===== config.mk =====
export PLATFORM = asap7
export DESIGN_NAME = clock_freq_monitor
export DESIGN_NICKNAME = d
export VERILOG_FILES = /design/src/rtl/clkmon_pkg.sv /design/src/rtl/clkmon_channel.sv /design/src/rtl/clock_freq_monitor.sv
export SDC_FILE = /design/constraint.sdc
export NUM_CORES = 1
export LEC_CHECK = 0
export BUFFER_PORTS_ARGS = -buffer_cell BUFx2_ASAP7_75t_R
export CAP_MARGIN = 0
export CORE_MARGIN = 1.2
export CORE_UTILIZATION = 49
export CORNER = TC
export DETAILED_ROUTE_END_ITERATION = 8
export GPL_ROUTABILITY_DRIVEN = 0
export MAX_ROUTING_LAYER = M5
export PLACE_DENSITY = 0.71
export SLEW_MARGIN = 25
export SYNTH_ARGS = -nofsm -noshare
export SYNTH_HDL_FRONTEND = slang
export SYNTH_HIERARCHICAL = 1
export SYNTH_MINIMUM_KEEP_SIZE = 0
export SYNTH_SLANG_ARGS = --single-unit

===== constraint.sdc =====
# times in ps, capacitances in fF
create_clock -name i_CLK -period 490 [get_ports i_CLK]
set_input_delay 24.5 -clock i_CLK [delete_from_list [all_inputs] [get_ports i_CLK]]
set_output_delay 24.5 -clock i_CLK [all_outputs]
set_load 0.5 [all_outputs]

===== src/rtl/clkmon_pkg.sv =====
// Shared types, width helper and default limits for the clock frequency monitor.
package clkmon_pkg;

    typedef enum logic {
        ST_UNLOCKED = 1'b0,
        ST_LOCKED   = 1'b1
    } lock_state_e;

    // Bits needed to hold values 0..value-1.
    function automatic int unsigned clog2(input int unsigned value);
        int unsigned width;
        width = 0;
        for (longint unsigned v = 1; v < longint'(value); v = v << 1) begin
            width++;
        end
        return width;
    endfunction

    // Transitions per 1024-cycle window at a 400 MHz reference, roughly +/-2%.
    localparam int unsigned DefMin74m25  = 186;
    localparam int unsigned DefMax74m25  = 194;
    localparam int unsigned DefMin125m   = 313;
    localparam int unsigned DefMax125m   = 327;
    localparam int unsigned DefMin156m25 = 392;
    localparam int unsigned DefMax156m25 = 408;

endpackage


===== src/rtl/clkmon_channel.sv =====
// One monitored channel: toggle synchroniser, saturating edge counter,
// range compare and lock FSM with a lock-loss pulse on the terminal cycle.
module clkmon_channel
    import clkmon_pkg::*;
#(
    parameter int unsigned CNT_W    = 16,
    parameter int unsigned LOCK_CNT = 4
) (
    input  logic             clk_i,
    input  logic             rst_i,
    input  logic             toggle_i,
    input  logic             terminal_i,
    input  logic [CNT_W-1:0] min_cnt_i,
    input  logic [CNT_W-1:0] max_cnt_i,
    output logic             locked_o,
    output logic [CNT_W-1:0] cnt_o,
    output logic             lock_loss_o
);

    localparam int unsigned RunW = clog2(LOCK_CNT + 1);
    localparam logic [RunW-1:0] RunLast = RunW'(LOCK_CNT - 1);

    logic             sync1_q, sync2_q, hist_q;
    logic             trans;
    logic [CNT_W-1:0] edge_q, edge_d, closing, cnt_q;
    logic             in_range;
    lock_state_e      state_q, state_d;
    logic [RunW-1:0]  run_q, run_d;

    assign trans    = sync2_q ^ hist_q;
    // Saturate rather than wrap so a runaway clock never reads as in range.
    assign closing  = (trans && (edge_q != '1)) ? edge_q + 1'b1 : edge_q;
    assign edge_d   = terminal_i ? '0 : closing;
    assign in_range = (closing >= min_cnt_i) && (closing <= max_cnt_i);

    always_comb begin
        state_d     = state_q;
        run_d       = run_q;
        lock_loss_o = 1'b0;
        if (terminal_i) begin
            case (state_q)
                ST_UNLOCKED: begin
                    if (!in_range) begin
                        run_d = '0;
                    end else if (run_q == RunLast) begin
                        state_d = ST_LOCKED;
                        run_d   = '0;
                    end else begin
                        run_d = run_q + 1'b1;
                    end
                end
                ST_LOCKED: begin
                    if (!in_range) begin
                        state_d     = ST_UNLOCKED;
                        run_d       = '0;
                        lock_loss_o = 1'b1;
                    end
                end
                default: state_d = ST_UNLOCKED;
            endcase
        end
    end

    always_ff @(posedge clk_i or posedge rst_i) begin
        if (rst_i) begin
            sync1_q <= 1'b0;
            sync2_q <= 1'b0;
            hist_q  <= 1'b0;
            edge_q  <= '0;
            cnt_q   <= '0;
            state_q <= ST_UNLOCKED;
            run_q   <= '0;
        end else begin
            sync1_q <= toggle_i;
            sync2_q <= sync1_q;
            hist_q  <= sync2_q;
            edge_q  <= edge_d;
            if (terminal_i) begin
                cnt_q <= closing;
            end
            state_q <= state_d;
            run_q   <= run_d;
        end
    end

    assign locked_o = (state_q == ST_LOCKED);
    assign cnt_o    = cnt_q;

endmodule


===== src/rtl/clock_freq_monitor.sv =====
// Multi-channel clock frequency/health monitor with a shared measurement window.
// Define CLKMON_IRQ_EN to build the sticky lock-loss interrupt flop.
module clock_freq_monitor
    import clkmon_pkg::*;
#(
    parameter int unsigned N_CH     = 3,
    parameter int unsigned WINDOW   = 1024,
    parameter int unsigned CNT_W    = 16,
    parameter int unsigned LOCK_CNT = 4
) (
    input  logic                  i_CLK,
    input  logic                  i_RST,
    input  logic [N_CH-1:0]       i_TOGGLE,
    input  logic [N_CH*CNT_W-1:0] i_MIN_CNT,
    input  logic [N_CH*CNT_W-1:0] i_MAX_CNT,
    input  logic                  i_IRQ_CLR,
    output logic [N_CH-1:0]       o_LOCKED,
    output logic                  o_ALL_LOCKED,
    output logic [N_CH*CNT_W-1:0] o_CNT,
    output logic                  o_WIN_STB,
    output logic                  o_IRQ
);

    localparam int unsigned WinW = clog2(WINDOW);
    localparam logic [WinW-1:0] WinLast = WinW'(WINDOW - 1);

    logic [WinW-1:0] win_q;
    logic            terminal;
    logic            stb_q;
    logic [N_CH-1:0] lock_loss;

    assign terminal = (win_q == WinLast);

    always_ff @(posedge i_CLK or posedge i_RST) begin
        if (i_RST) begin
            win_q <= '0;
            stb_q <= 1'b0;
        end else begin
            win_q <= terminal ? '0 : win_q + 1'b1;
            stb_q <= terminal;
        end
    end

    for (genvar k = 0; k < N_CH; k++) begin : g_ch
        clkmon_channel #(
            .CNT_W    (CNT_W),
            .LOCK_CNT (LOCK_CNT)
        ) u_channel (
            .clk_i       (i_CLK),
            .rst_i       (i_RST),
            .toggle_i    (i_TOGGLE[k]),
            .terminal_i  (terminal),
            .min_cnt_i   (i_MIN_CNT[k*CNT_W +: CNT_W]),
            .max_cnt_i   (i_MAX_CNT[k*CNT_W +: CNT_W]),
            .locked_o    (o_LOCKED[k]),
            .cnt_o       (o_CNT[k*CNT_W +: CNT_W]),
            .lock_loss_o (lock_loss[k])
        );
    end

    assign o_ALL_LOCKED = &o_LOCKED;
    assign o_WIN_STB    = stb_q;

`ifdef CLKMON_IRQ_EN
    logic irq_q;

    // A new loss outranks a coincident clear.
    always_ff @(posedge i_CLK or posedge i_RST) begin
        if (i_RST) begin
            irq_q <= 1'b0;
        end else if (|lock_loss) begin
            irq_q <= 1'b1;
        end else if (i_IRQ_CLR) begin
            irq_q <= 1'b0;
        end
    end

    assign o_IRQ = irq_q;
`else
    logic unused_irq;
    assign unused_irq = i_IRQ_CLR ^ (|lock_loss);
    assign o_IRQ      = 1'b0;
`endif

endmodule


===== asap7_excerpts/config.mk =====
# Some lines of asap7/config.mk
# The design's config.mk overrides what is set with ?=.
export DONT_USE_CELLS          = *x1p*_ASAP7* *xp*_ASAP7*
export DONT_USE_CELLS          += SDF* ICG*
export PLACE_DENSITY ?= 0.60
export MIN_ROUTING_LAYER       ?= M2
export MIN_CLK_ROUTING_LAYER   ?= M4
export MAX_ROUTING_LAYER       ?= M7

===== asap7_excerpts/tech.lef =====
# Some lines of asap7/lef/asap7_tech_1x_201209.lef
LAYER M1
  TYPE ROUTING ;
  DIRECTION VERTICAL ;
  PITCH 0.036 ;
  WIDTH 0.018 ;
END M1
LAYER M2
  TYPE ROUTING ;
  DIRECTION HORIZONTAL ;
  WIDTH 0.018 ;
  PITCH 0.045 0.036 ;
END M2
LAYER M3
  TYPE ROUTING ;
  DIRECTION VERTICAL ;
  PITCH 0.036 ;
  WIDTH 0.018 ;
END M3
LAYER M4
  TYPE ROUTING ;
  DIRECTION HORIZONTAL ;
  PITCH 0.048 ;
  WIDTH 0.024 ;
END M4
LAYER M5
  TYPE ROUTING ;
  DIRECTION VERTICAL ;
  PITCH 0.048 ;
  WIDTH 0.024 ;
END M5
LAYER M6
  TYPE ROUTING ;
  DIRECTION HORIZONTAL ;
  PITCH 0.064 ;
  WIDTH 0.032 ;
END M6
LAYER M7
  TYPE ROUTING ;
  DIRECTION VERTICAL ;
  PITCH 0.064 ;
  WIDTH 0.032 ;
  TYPE ROUTING ;
  DIRECTION VERTICAL ;
END M7
# Some lines of asap7/lef/asap7sc7p5t_28_R_1x_220121a.lef
SITE asap7sc7p5t
  CLASS CORE ;
  SIZE 0.054 BY 0.270 ;
END asap7sc7p5t

===== asap7_excerpts/setRC.tcl =====
# Some lines of asap7/setRC.tcl
# kohm/um and fF/um, for estimates until the routed wires are extracted.
set_layer_rc -layer M2 -resistance 4.62311E-02 -capacitance 1.84542E-01
set_layer_rc -layer M3 -resistance 3.63251E-02 -capacitance 1.53955E-01
set_layer_rc -layer M4 -resistance 2.03083E-02 -capacitance 1.89434E-01
set_layer_rc -layer M5 -resistance 1.93005E-02 -capacitance 1.71593E-01
set_layer_rc -layer M6 -resistance 1.18619E-02 -capacitance 1.76146E-01
set_layer_rc -layer M7 -resistance 1.25311E-02 -capacitance 1.47030E-01
set_wire_rc -signal -resistance 3.23151E-02 -capacitance 1.73323E-01
set_wire_rc -clock -resistance 5.13971E-02 -capacitance 1.44549E-01

===== asap7_excerpts/cells.lib =====
/* An excerpt, not the whole library; the values are those that the flow read. Cells: for some kinds
   of gate, the type with the most instances after synthesis of the first run. It also covers part
   of the worst setup path after layout of the first run. Delay tables are given for some arcs of
   that path. All files have the units and conditions of the first. Other cells, attributes and
   tables are omitted. */
/* asap7/lib/NLDM/asap7sc7p5t_INVBUF_RVT_TT_nldm_220122.lib.gz */
library (asap7sc7p5t_INVBUF_RVT_TT_nldm_211120) {
  delay_model : table_lookup;
  capacitive_load_unit (1,ff);
  leakage_power_unit : "1pW";
  time_unit : "1ps";
  voltage_unit : "1V";
  nom_temperature : 25;
  nom_voltage : 0.7;
  operating_conditions (PVT_0P7V_25C) {
    process : 1;
    temperature : 25;
    voltage : 0.7;
  }
  cell (INVx1_ASAP7_75t_R) {
    area : 0.04374;
    leakage_power () {
      value : 51.1588;
    }
    pin (Y) {
      direction : output;
      function : "!A";
    }
    pin (A) {
      direction : input;
      capacitance : 0.619928;
      rise_capacitance : 0.619928;
      fall_capacitance : 0.619647;
    }
  }
}
/* asap7/lib/NLDM/asap7sc7p5t_OA_RVT_TT_nldm_211120.lib.gz */
library (asap7sc7p5t_OA_RVT_TT_nldm_211120) {
  lu_table_template (delay_template_7x7_x1) {
    variable_1 : input_net_transition;
    variable_2 : total_output_net_capacitance;
  }
  cell (OA21x2_ASAP7_75t_R) {
    area : 0.10206;
    leakage_power () {
      value : 177.822;
    }
    pin (Y) {
      direction : output;
      function : "(A1 * B) + (A2 * B)";
    }
    pin (A1) {
      direction : input;
      capacitance : 0.554684;
      rise_capacitance : 0.547145;
      fall_capacitance : 0.554684;
    }
    pin (A2) {
      direction : input;
      capacitance : 0.584891;
      rise_capacitance : 0.583924;
      fall_capacitance : 0.584891;
    }
    pin (B) {
      direction : input;
      capacitance : 0.572654;
      rise_capacitance : 0.572654;
      fall_capacitance : 0.565111;
    }
  }
  cell (OAI21x1_ASAP7_75t_R) {
    area : 0.11664;
    pin (Y) {
      direction : output;
      function : "(!A1 * !A2) + (!B)";
      timing () {
        related_pin : "A1";
        timing_sense : negative_unate;
        timing_type : combinational;
        cell_rise (delay_template_7x7_x1) {
          index_1 ("5, 10, 20, 40, 80, 160, 320");
          index_2 ("0.72, 1.44, 2.88, 5.76, 11.52, 23.04, 46.08");
          values ( \
            "10.3316, 13.1814, 18.8372, 30.0249, 52.3277, 96.8692, 185.869", \
            "11.8486, 14.727, 20.4185, 31.5702, 53.9106, 98.4307, 187.404", \
            "14.9952, 18.023, 23.7343, 34.8714, 57.1136, 101.681, 190.586", \
            "19.4931, 23.4895, 30.292, 41.7025, 63.7443, 108.134, 197.146", \
            "25.6414, 30.8957, 39.9554, 54.438, 77.4349, 121.961, 210.727", \
            "34.0132, 41.0289, 53.0984, 72.1754, 102.44, 149.52, 238.686", \
            "46.4748, 55.475, 71.1027, 96.6761, 136.315, 198.535, 293.891" \
          );
        }
      }
    }
    pin (A1) {
      direction : input;
      capacitance : 1.1124;
      rise_capacitance : 1.1124;
      fall_capacitance : 1.09705;
    }
    pin (A2) {
      direction : input;
      capacitance : 0.952497;
      rise_capacitance : 0.952497;
      fall_capacitance : 0.952422;
    }
    pin (B) {
      direction : input;
      capacitance : 1.25069;
      rise_capacitance : 1.24855;
      fall_capacitance : 1.25069;
    }
  }
}
/* asap7/lib/NLDM/asap7sc7p5t_SEQ_RVT_TT_nldm_220123.lib */
library (asap7sc7p5t_SEQ_RVT_TT_nldm_220123) {
  cell (DFFASRHQNx1_ASAP7_75t_R) {
    area : 0.37908;
    leakage_power () {
      value : 288.555;
    }
    pin (QN) {
      direction : output;
      function : "IQN";
    }
    pin (CLK) {
      direction : input;
      capacitance : 0.462899;
      rise_capacitance : 0.462899;
      fall_capacitance : 0.461096;
    }
    pin (D) {
      direction : input;
      capacitance : 0.561679;
      rise_capacitance : 0.561679;
      fall_capacitance : 0.558755;
    }
    pin (RESETN) {
      direction : input;
      capacitance : 0.73979;
      rise_capacitance : 0.73979;
      fall_capacitance : 0.737324;
    }
    pin (SETN) {
      direction : input;
      capacitance : 1.07945;
      rise_capacitance : 1.07724;
      fall_capacitance : 1.07945;
    }
    ff (IQN,IQNN) {
      clear : "!SETN";
      clocked_on : "CLK";
      next_state : "!D";
      preset : "!RESETN";
    }
  }
}
/* asap7/lib/NLDM/asap7sc7p5t_SIMPLE_RVT_TT_nldm_211120.lib.gz */
library (asap7sc7p5t_SIMPLE_RVT_TT_nldm_211120) {
  lu_table_template (delay_template_7x7_x1) {
    variable_1 : input_net_transition;
    variable_2 : total_output_net_capacitance;
  }
  cell (NOR2x1_ASAP7_75t_R) {
    area : 0.08748;
    leakage_power () {
      value : 82.0628;
    }
    pin (Y) {
      direction : output;
      function : "(!A * !B)";
    }
    pin (A) {
      direction : input;
      capacitance : 1.00136;
      rise_capacitance : 0.963743;
      fall_capacitance : 1.00136;
    }
    pin (B) {
      direction : input;
      capacitance : 1.01718;
      rise_capacitance : 1.01718;
      fall_capacitance : 1.01471;
    }
  }
  cell (OR4x1_ASAP7_75t_R) {
    area : 0.10206;
    pin (Y) {
      direction : output;
      function : "(A) + (B) + (C) + (D)";
      timing () {
        related_pin : "D";
        timing_sense : positive_unate;
        timing_type : combinational;
        cell_fall (delay_template_7x7_x1) {
          index_1 ("5, 10, 20, 40, 80, 160, 320");
          index_2 ("0.72, 1.44, 2.88, 5.76, 11.52, 23.04, 46.08");
          values ( \
            "36.674, 40.7448, 47.3437, 58.3922, 78.1093, 115.792, 190.54", \
            "37.6846, 41.7428, 48.3407, 59.393, 79.099, 116.809, 191.546", \
            "39.549, 43.6281, 50.2253, 61.2706, 80.98, 118.685, 193.412", \
            "42.9612, 47.0284, 53.5922, 64.6341, 84.3385, 122.039, 196.768", \
            "47.8582, 52.0525, 58.8766, 70.0989, 89.9795, 127.712, 202.461", \
            "54.7942, 59.236, 66.3184, 77.8726, 98.0583, 136.125, 210.858", \
            "65.7483, 70.5089, 78.165, 90.1969, 110.737, 148.931, 224.166" \
          );
        }
      }
    }
    pin (A) {
      direction : input;
      capacitance : 0.596175;
      rise_capacitance : 0.596175;
      fall_capacitance : 0.592498;
    }
    pin (B) {
      direction : input;
      capacitance : 0.551855;
      rise_capacitance : 0.541074;
      fall_capacitance : 0.551855;
    }
    pin (C) {
      direction : input;
      capacitance : 0.547777;
      rise_capacitance : 0.537029;
      fall_capacitance : 0.547777;
    }
    pin (D) {
      direction : input;
      capacitance : 0.567232;
      rise_capacitance : 0.554792;
      fall_capacitance : 0.567232;
    }
  }
}

=== Use of the excerpt's cells after synthesis of the first run ===
{| class="wikitable"
|+ Cells by type
! cell type !! number !! area (µm²)
|-
| DFFASRHQNx1 || 128 || 48.522
|-
| INVx1 || 122 || 5.336
|-
| NOR2x1 || 100 || 8.748
|-
| OA21x2 || 87 || 8.879
|-
| OR4x1 || 31 || 3.164
|-
| OAI21x1 || 20 || 2.333
|-
| other types (35) || 684 || 76.355
|-
| all cells || 1172 || 153.338
|}

=== Cell delays on the worst setup path of the routed design of the first run ===
With extracted wires. A load is pins plus wire; the timer also models wire resistance, so a delay can differ from the table's value at that load.

* Kind: register to register
* Clock arrival at the launching flip-flop: 84.5 ps

{| class="wikitable"
|+ Arcs
! cell type !! arc !! edge in and out !! wire delay to the input (ps) !! input transition (ps) !! fanout !! load (fF) !! arc delay (ps)
|-
| DFFASRHQNx1 || CLK->QN || rise->fall || 0.0 || 15.8 || 4 || 4.21 || 76.7
|-
| OR5x1 || B->Y || fall->fall || 1.0 || 49.3 || 6 || 6.19 || 74.5
|-
| OR4x1 || D->Y || fall->fall || 1.0 || 55.7 || 5 || 4.22 || 60.5
|-
| AND2x2 || A->Y || fall->fall || 0.5 || 40.3 || 2 || 2.03 || 33.4
|-
| XNOR2x2 || B->Y || fall->fall || 0.2 || 12.9 || 4 || 3.93 || 33.7
|-
| OR3x1 || B->Y || fall->fall || 0.5 || 21.3 || 1 || 0.47 || 30.0
|-
| OA211x2 || C->Y || fall->fall || 0.0 || 10.1 || 1 || 1.12 || 37.7
|-
| OA21x2 || A2->Y || fall->fall || 0.2 || 14.2 || 1 || 1.10 || 25.6
|-
| OA211x2 || A1->Y || fall->fall || 0.2 || 10.2 || 1 || 1.16 || 32.2
|-
| OAI21x1 || A1->Y || fall->rise || 0.1 || 14.3 || 4 || 5.53 || 31.3
|-
| AOI221x1 || A2->Y || rise->fall || 1.7 || 57.0 || 1 || 0.77 || 26.5
|}

* Arrival time: 551.9 ps
* Required time: 563.9 ps
* Path slack: 12.1 ps

==> impl_metrics.toml, run 1 <==
[worst_setup_path]
crit_type = "reg2reg"
crit_chain = "OR5x1, OR4x1, AND2x2, XNOR2x2, OR3x1, OA211x2, OA21x2, OA211x2, OAI21x1, AOI221x1"
regToRegStartpoint = "g_ch[1].u_channel/edge_q[14]"
r2r_end = "g_ch[1].u_channel/run_q[2]"
crit_family = "simple AND/OR/NAND/NOR gates"
cpMaxStageDelayCell = "DFFASRHQNx1"
r2r_slack_ps = 12
cp.arrival_ps = 552
max_stage_delay_ps = 77
path_max_fanout = 6
critical_path_cell_count = 10
crit_path_end_kind = "flop"
critPathMostFrequentCell = "OA211x2"
critPathBufInv = 0
critPathRequiredTime_ps = 564
start_kind = "flop"
r2r_cells = 10

[cells_and_area]
syn2layout_area_growth_pct = 18.5
fillers = 1719
regArea_um2 = 48.5
multi_input_area_um2 = 94.6
utilization_pct = 59.6
finalNetCount = 1592
final_cells = 1631
diodes = 0
drive_above_1_share_pct = 41.2

[clock_tree]
path_clk_slew_ps = 16
clockBufferDepth = 2
clock-sinks = 128
cts_root_buf = "BUFx4"
insertion_delay_ps = 86
cts_tree = "built"
cts_setup_buffers = 0
cts.htree.levels = 4
cts_made_buffers = 17

[floorplanning]
fp.dieArea_um2 = 403
ios = 156
die_h_um = 20.1
start_util_pct = 50.3
coreArea_um2 = 304
fp.dieW_um = 20.1
rows = 64

[sta]
rsz0062_at_grt = "false"
fin_skew_ps = 6.29
tightest_slew_ps = 148
setup_viol = 0
relSlewSlack_pct = 53.8
period_minus_slack_ps = 478
hold_ws_ps = 8.29
max_freq_mhz = 2090
fin_crit_sh_pct = 97.5
drv_slew = 0
hold_viol = 0
fin_setup_tns_ps = 0

[pwr]
power.total_mw = 1.11
peakVddDrop_mv = 2.30
power.leakage_nw = 151
powerDensity_mw_per_mm2 = 6110

[routing]
wire_per_inst_um = 2.06
drc = 0
first_pass_iters = 3
viasPerCell = 7.33
detail_route.wirelength_um = 3360
antenna_left = 0
vias = 11962
drt_iter0_drc = 336

[place]
dp_cells = 1583
dpl.hpwl_um = 2620
io_buffers = 153

[synthesis]
syn_inst = 1169
avgSynthCellArea_um2 = 0.131
synthesis.area_um2 = 153
yosysWarnings = 35

[global_route]
track_usage_pct = 13.0
overflow = 0
grt_max_degree = 44
grt_pass1_wl_um = 5390
first_global_vias = 10904

[worst_hold_path]
min_to = "g_ch[2].u_channel/sync1_q"
hold_start = "i_TOGGLE[2]"
whs_path_depth = 5
hp-class = "in2reg"

[run_status]
outcome = "finished clean"

[job]
max_cap_violations = 0
## worst max path at each step
stage / startpoint / endpoint / slack, ps
5_1_grt: g_ch[1].u_channel/edge_q[14] / g_ch[1].u_channel/run_q[2] / 0.2
3_3_place_gp: g_ch[1].u_channel/edge_q[14] / g_ch[1].u_channel/run_q[2] / 22
6_report: g_ch[1].u_channel/edge_q[14] / g_ch[1].u_channel/run_q[2] / 12
3_5_place_dp: g_ch[0].u_channel/edge_q[3] / g_ch[0].u_channel/run_q[2] / 18
2_1_floorplan: g_ch[0].u_channel/edge_q[0] / g_ch[0].u_channel/run_q[2] / 26
4_1_cts: g_ch[1].u_channel/edge_q[14] / g_ch[1].u_channel/run_q[2] / 13
## through the flow
stage / instance area [um2] / worst slack, ps
finish: 181 / 12.1
global route: 181 / 0.184
CTS: 181 / 12.7
detailed placement: 174 / 17.8
global placement: 174 / 22.4
floorplan: 158 / 25.9
## worst min-delay path: stages
cell and delay [ps]:
BUFx2 15, BUFx2 17, BUFx2 17, BUFx2 17
BUFx2 17
## power breakdown
part	internal, mW	switching (mW)	total, mW
sequential	0.244	0.0181	0.262
combinational	0.284	0.239	0.522
clock	0.174	0.149	0.323
total	0.702	0.406	1.11
## state kept, by name, summed over array words and instances (netlist names)
name and flops:
g_ch.u_channel/edge_q 48, win_q 10, g_ch.u_channel/cnt_o 48, o_WIN_STB 1, g_ch.u_channel/hist_q 3, g_ch.u_channel/sync1_q 3
g_ch.u_channel/run_q 9, g_ch.u_channel/locked_o 3, g_ch.u_channel/sync2_q 3
## placed cells by master (no fill, tap or decap), drive strengths merged, types with 42 or more instances in the layout
cell type / instances
AND2: 50
NOR2: 100
TIEHI: 128
BUF: 250
OR2: 55
OA21: 87
DFFASRHQN: 128
INV: 131
AO21: 87
OR3: 65
XNOR2: 69
NAND2: 42
## per-layer routing
| layer | wire length (um) | global-route usage, % | part of all wire [%] |
|---|---|---|---|
| M6 | 0 | - | 0 |
| M2 | 1320 | 23.6 | 39 |
| M7 | 0 | - | 0 |
| M3 | 1630 | 19.7 | 49 |
| M5 | 118 | 2.74 | 3.5 |
| M4 | 287 | 2.85 | 8.5 |
## cell type report
class	count	share of cell area [%]
tie cells	129	3.11
well taps	128	2.06
clock inverters	12	1.01
clock buffers	20	2.11
repair buffers	230	9.83
flip-flops and latches	128	26.8
inverters	122	2.94
multi-input cells	862	52.2
## repair_timing
item / in CTS / in global routing
hold buffers: 16 / 0
resized for setup: 0 / 2
endpoints found under the hold margin: 100 / 0
endpoints found under the setup margin: 0 / 2
Note: power is estimated with default switching activity, not from simulation.
==> run 2: changes to the inputs <==
- HOLD_SLACK_MARGIN: not set -> 15.0
- PLACE_DENSITY: 0.71 -> not set
- PLACE_DENSITY_LB_ADDON: not set -> 0.1
- clock period: 490 -> 580 ps (I/O delays scaled with it)
==> impl_metrics.toml, run 2 (synthesis gave the netlist of run 1 again) <==
[clock_tree]
clockBufferDepth = 2
cts_made_buffers = 17
path_clk_slew_ps = 17
cts_root_buf = "BUFx4"
insertion_delay_ps = 84
cts.htree.levels = 4
clock-sinks = 128
cts_tree = "built"
cts_setup_buffers = 0

[worst_setup_path]
r2r_end = "g_ch[1].u_channel/locked_o"
cp.arrival_ps = 574
path_max_fanout = 11
start_kind = "flop"
critPathRequiredTime_ps = 639
r2r_cells = 10
cp-endpoint = "g_ch[1].u_channel/locked_o"
crit_path_end_kind = "flop"
regToRegStartpoint = "g_ch[1].u_channel/edge_q[1]"
crit_type = "reg2reg"
r2r_slack_ps = 65
crit_path_start = "g_ch[1].u_channel/edge_q[1]"

[place]
dpl.hpwl_um = 2530
dpl_cell_area_um2 = 171
io_buffers = 153

[global_route]
grt_pass1_wl_um = 5220
grt.busiest_layer = "M2"
use_m4_pct = 2.22
track_usage_pct = 12.6
overflow = 0
grt_max_degree = 52
first_global_vias = 10680
m3_usage_pct = 19.4
use_m2_pct = 22.9

[sta]
fin_setup_tns_ps = 0
fin_crit_sh_pct = 88.8
tightest_slew_ps = 142
hold_viol = 0
fin_skew_ps = 5.76
period_minus_slack_ps = 515
drv_slew = 0
rsz0062_at_grt = "false"
relSlewSlack_pct = 55.6
max_freq_mhz = 1940
setup_viol = 0

[worst_hold_path]
hp-class = "in2reg"

[routing]
drc = 0
drt_iter0_drc = 254
vias = 11665
antenna_left = 0
detail_route.wirelength_um = 3260
viasPerCell = 7.32
first_pass_iters = 4
wire_per_inst_um = 2.05

[pwr]
power.total_mw = 0.906
power.leakage_nw = 143
powerDensity_mw_per_mm2 = 5100
peakVddDrop_mv = 2.04

[floorplanning]
fp.dieW_um = 20.1
die_h_um = 20.1
fp.dieArea_um2 = 403
start_util_pct = 50.3
ios = 156
coreArea_um2 = 304
rows = 64

[cells_and_area]
fin_area_um2 = 177
final_cell_mix = "BUFx2 (173), DFFASRHQNx1 (128), TIEHIx1 (128)"
final_common_cell = "BUFx2"
finalNetCount = 1555
diodes = 0
syn2layout_area_growth_pct = 16.0
drive_above_1_share_pct = 39.6

[run_status]
outcome = "finished clean"

[job]
max_cap_violations = 0
run 2: worst max-delay path, stage by stage, from the launching register on:
cell and delay (ps):
DFFASRHQNx1 86, OR4x1 73, OR3x1 74, OA21x2 51
XNOR2x2 31, AO221x1 38, OR5x1 43, AO21x1 26
NAND2x1 13, OAI21x1 26, AOI22x1 22
run 2: area by class of cell:
type	count	area, um2
tie	129	5.64
clock buffer	19	3.65
clock inverter	13	1.68
sequential	128	48.5
fill	1756	127
tap	128	3.73
multi-input combinational	862	94.5
inverter	122	5.34
timing repair buffer	193	14.4
run 2: worst min-delay path by stage:
stage	startpoint	cells past startpoint	end
2_1_floorplan	i_TOGGLE[0]	0	g_ch[0].u_channel/sync1_q
3_3_place_gp	i_TOGGLE[0]	1	g_ch[0].u_channel/sync1_q
3_5_place_dp	i_TOGGLE[2]	1	g_ch[2].u_channel/sync1_q
4_1_cts	i_MIN_CNT[7]	6	g_ch[0].u_channel/run_q[0]
5_1_grt	i_MIN_CNT[7]	6	g_ch[0].u_channel/run_q[0]
6_report	i_MIN_CNT[7]	6	g_ch[0].u_channel/run_q[0]
run 2: metrics by stage:
step / hold WS [ps] / setup WS [ps] / utilization [%] / instances
floorplan: 18.6 / 116 / - / 1293
global placement: 34.5 / 73.4 / 56.1 / 1543
detailed placement: 34.5 / 71.4 / 56.1 / 1543
CTS: 17.1 / 66.6 / 58.3 / 1594
global route: 20.5 / 46.9 / 58.3 / 1594
finish: 22.0 / 65.2 / 58.3 / 1594
run 2: repair_timing:
item / CTS / global route
hold buffers: 19 / 0
endpoints found under the hold margin: 131 / 0
resized for setup: 0 / 0
run 2: per-layer routing:
| layer | share of wire, % | vias to the layer above | routed length (um) |
|---|---|---|---|
| M7 | 0 | - | 0 |
| M6 | 0 | 0 | 0 |
| M5 | 3.8 | 0 | 124 |
| M4 | 7.6 | 102 | 249 |
| M3 | 48 | 561 | 1580 |
| M2 | 40 | 6469 | 1310 |
| M1 | - | 4533 | - |
run 2: power by group:
part           total [mW]  internal, mW  switching (mW)
clock               0.263         0.142           0.122
sequential          0.236         0.206          0.0296
combinational       0.407         0.224           0.182
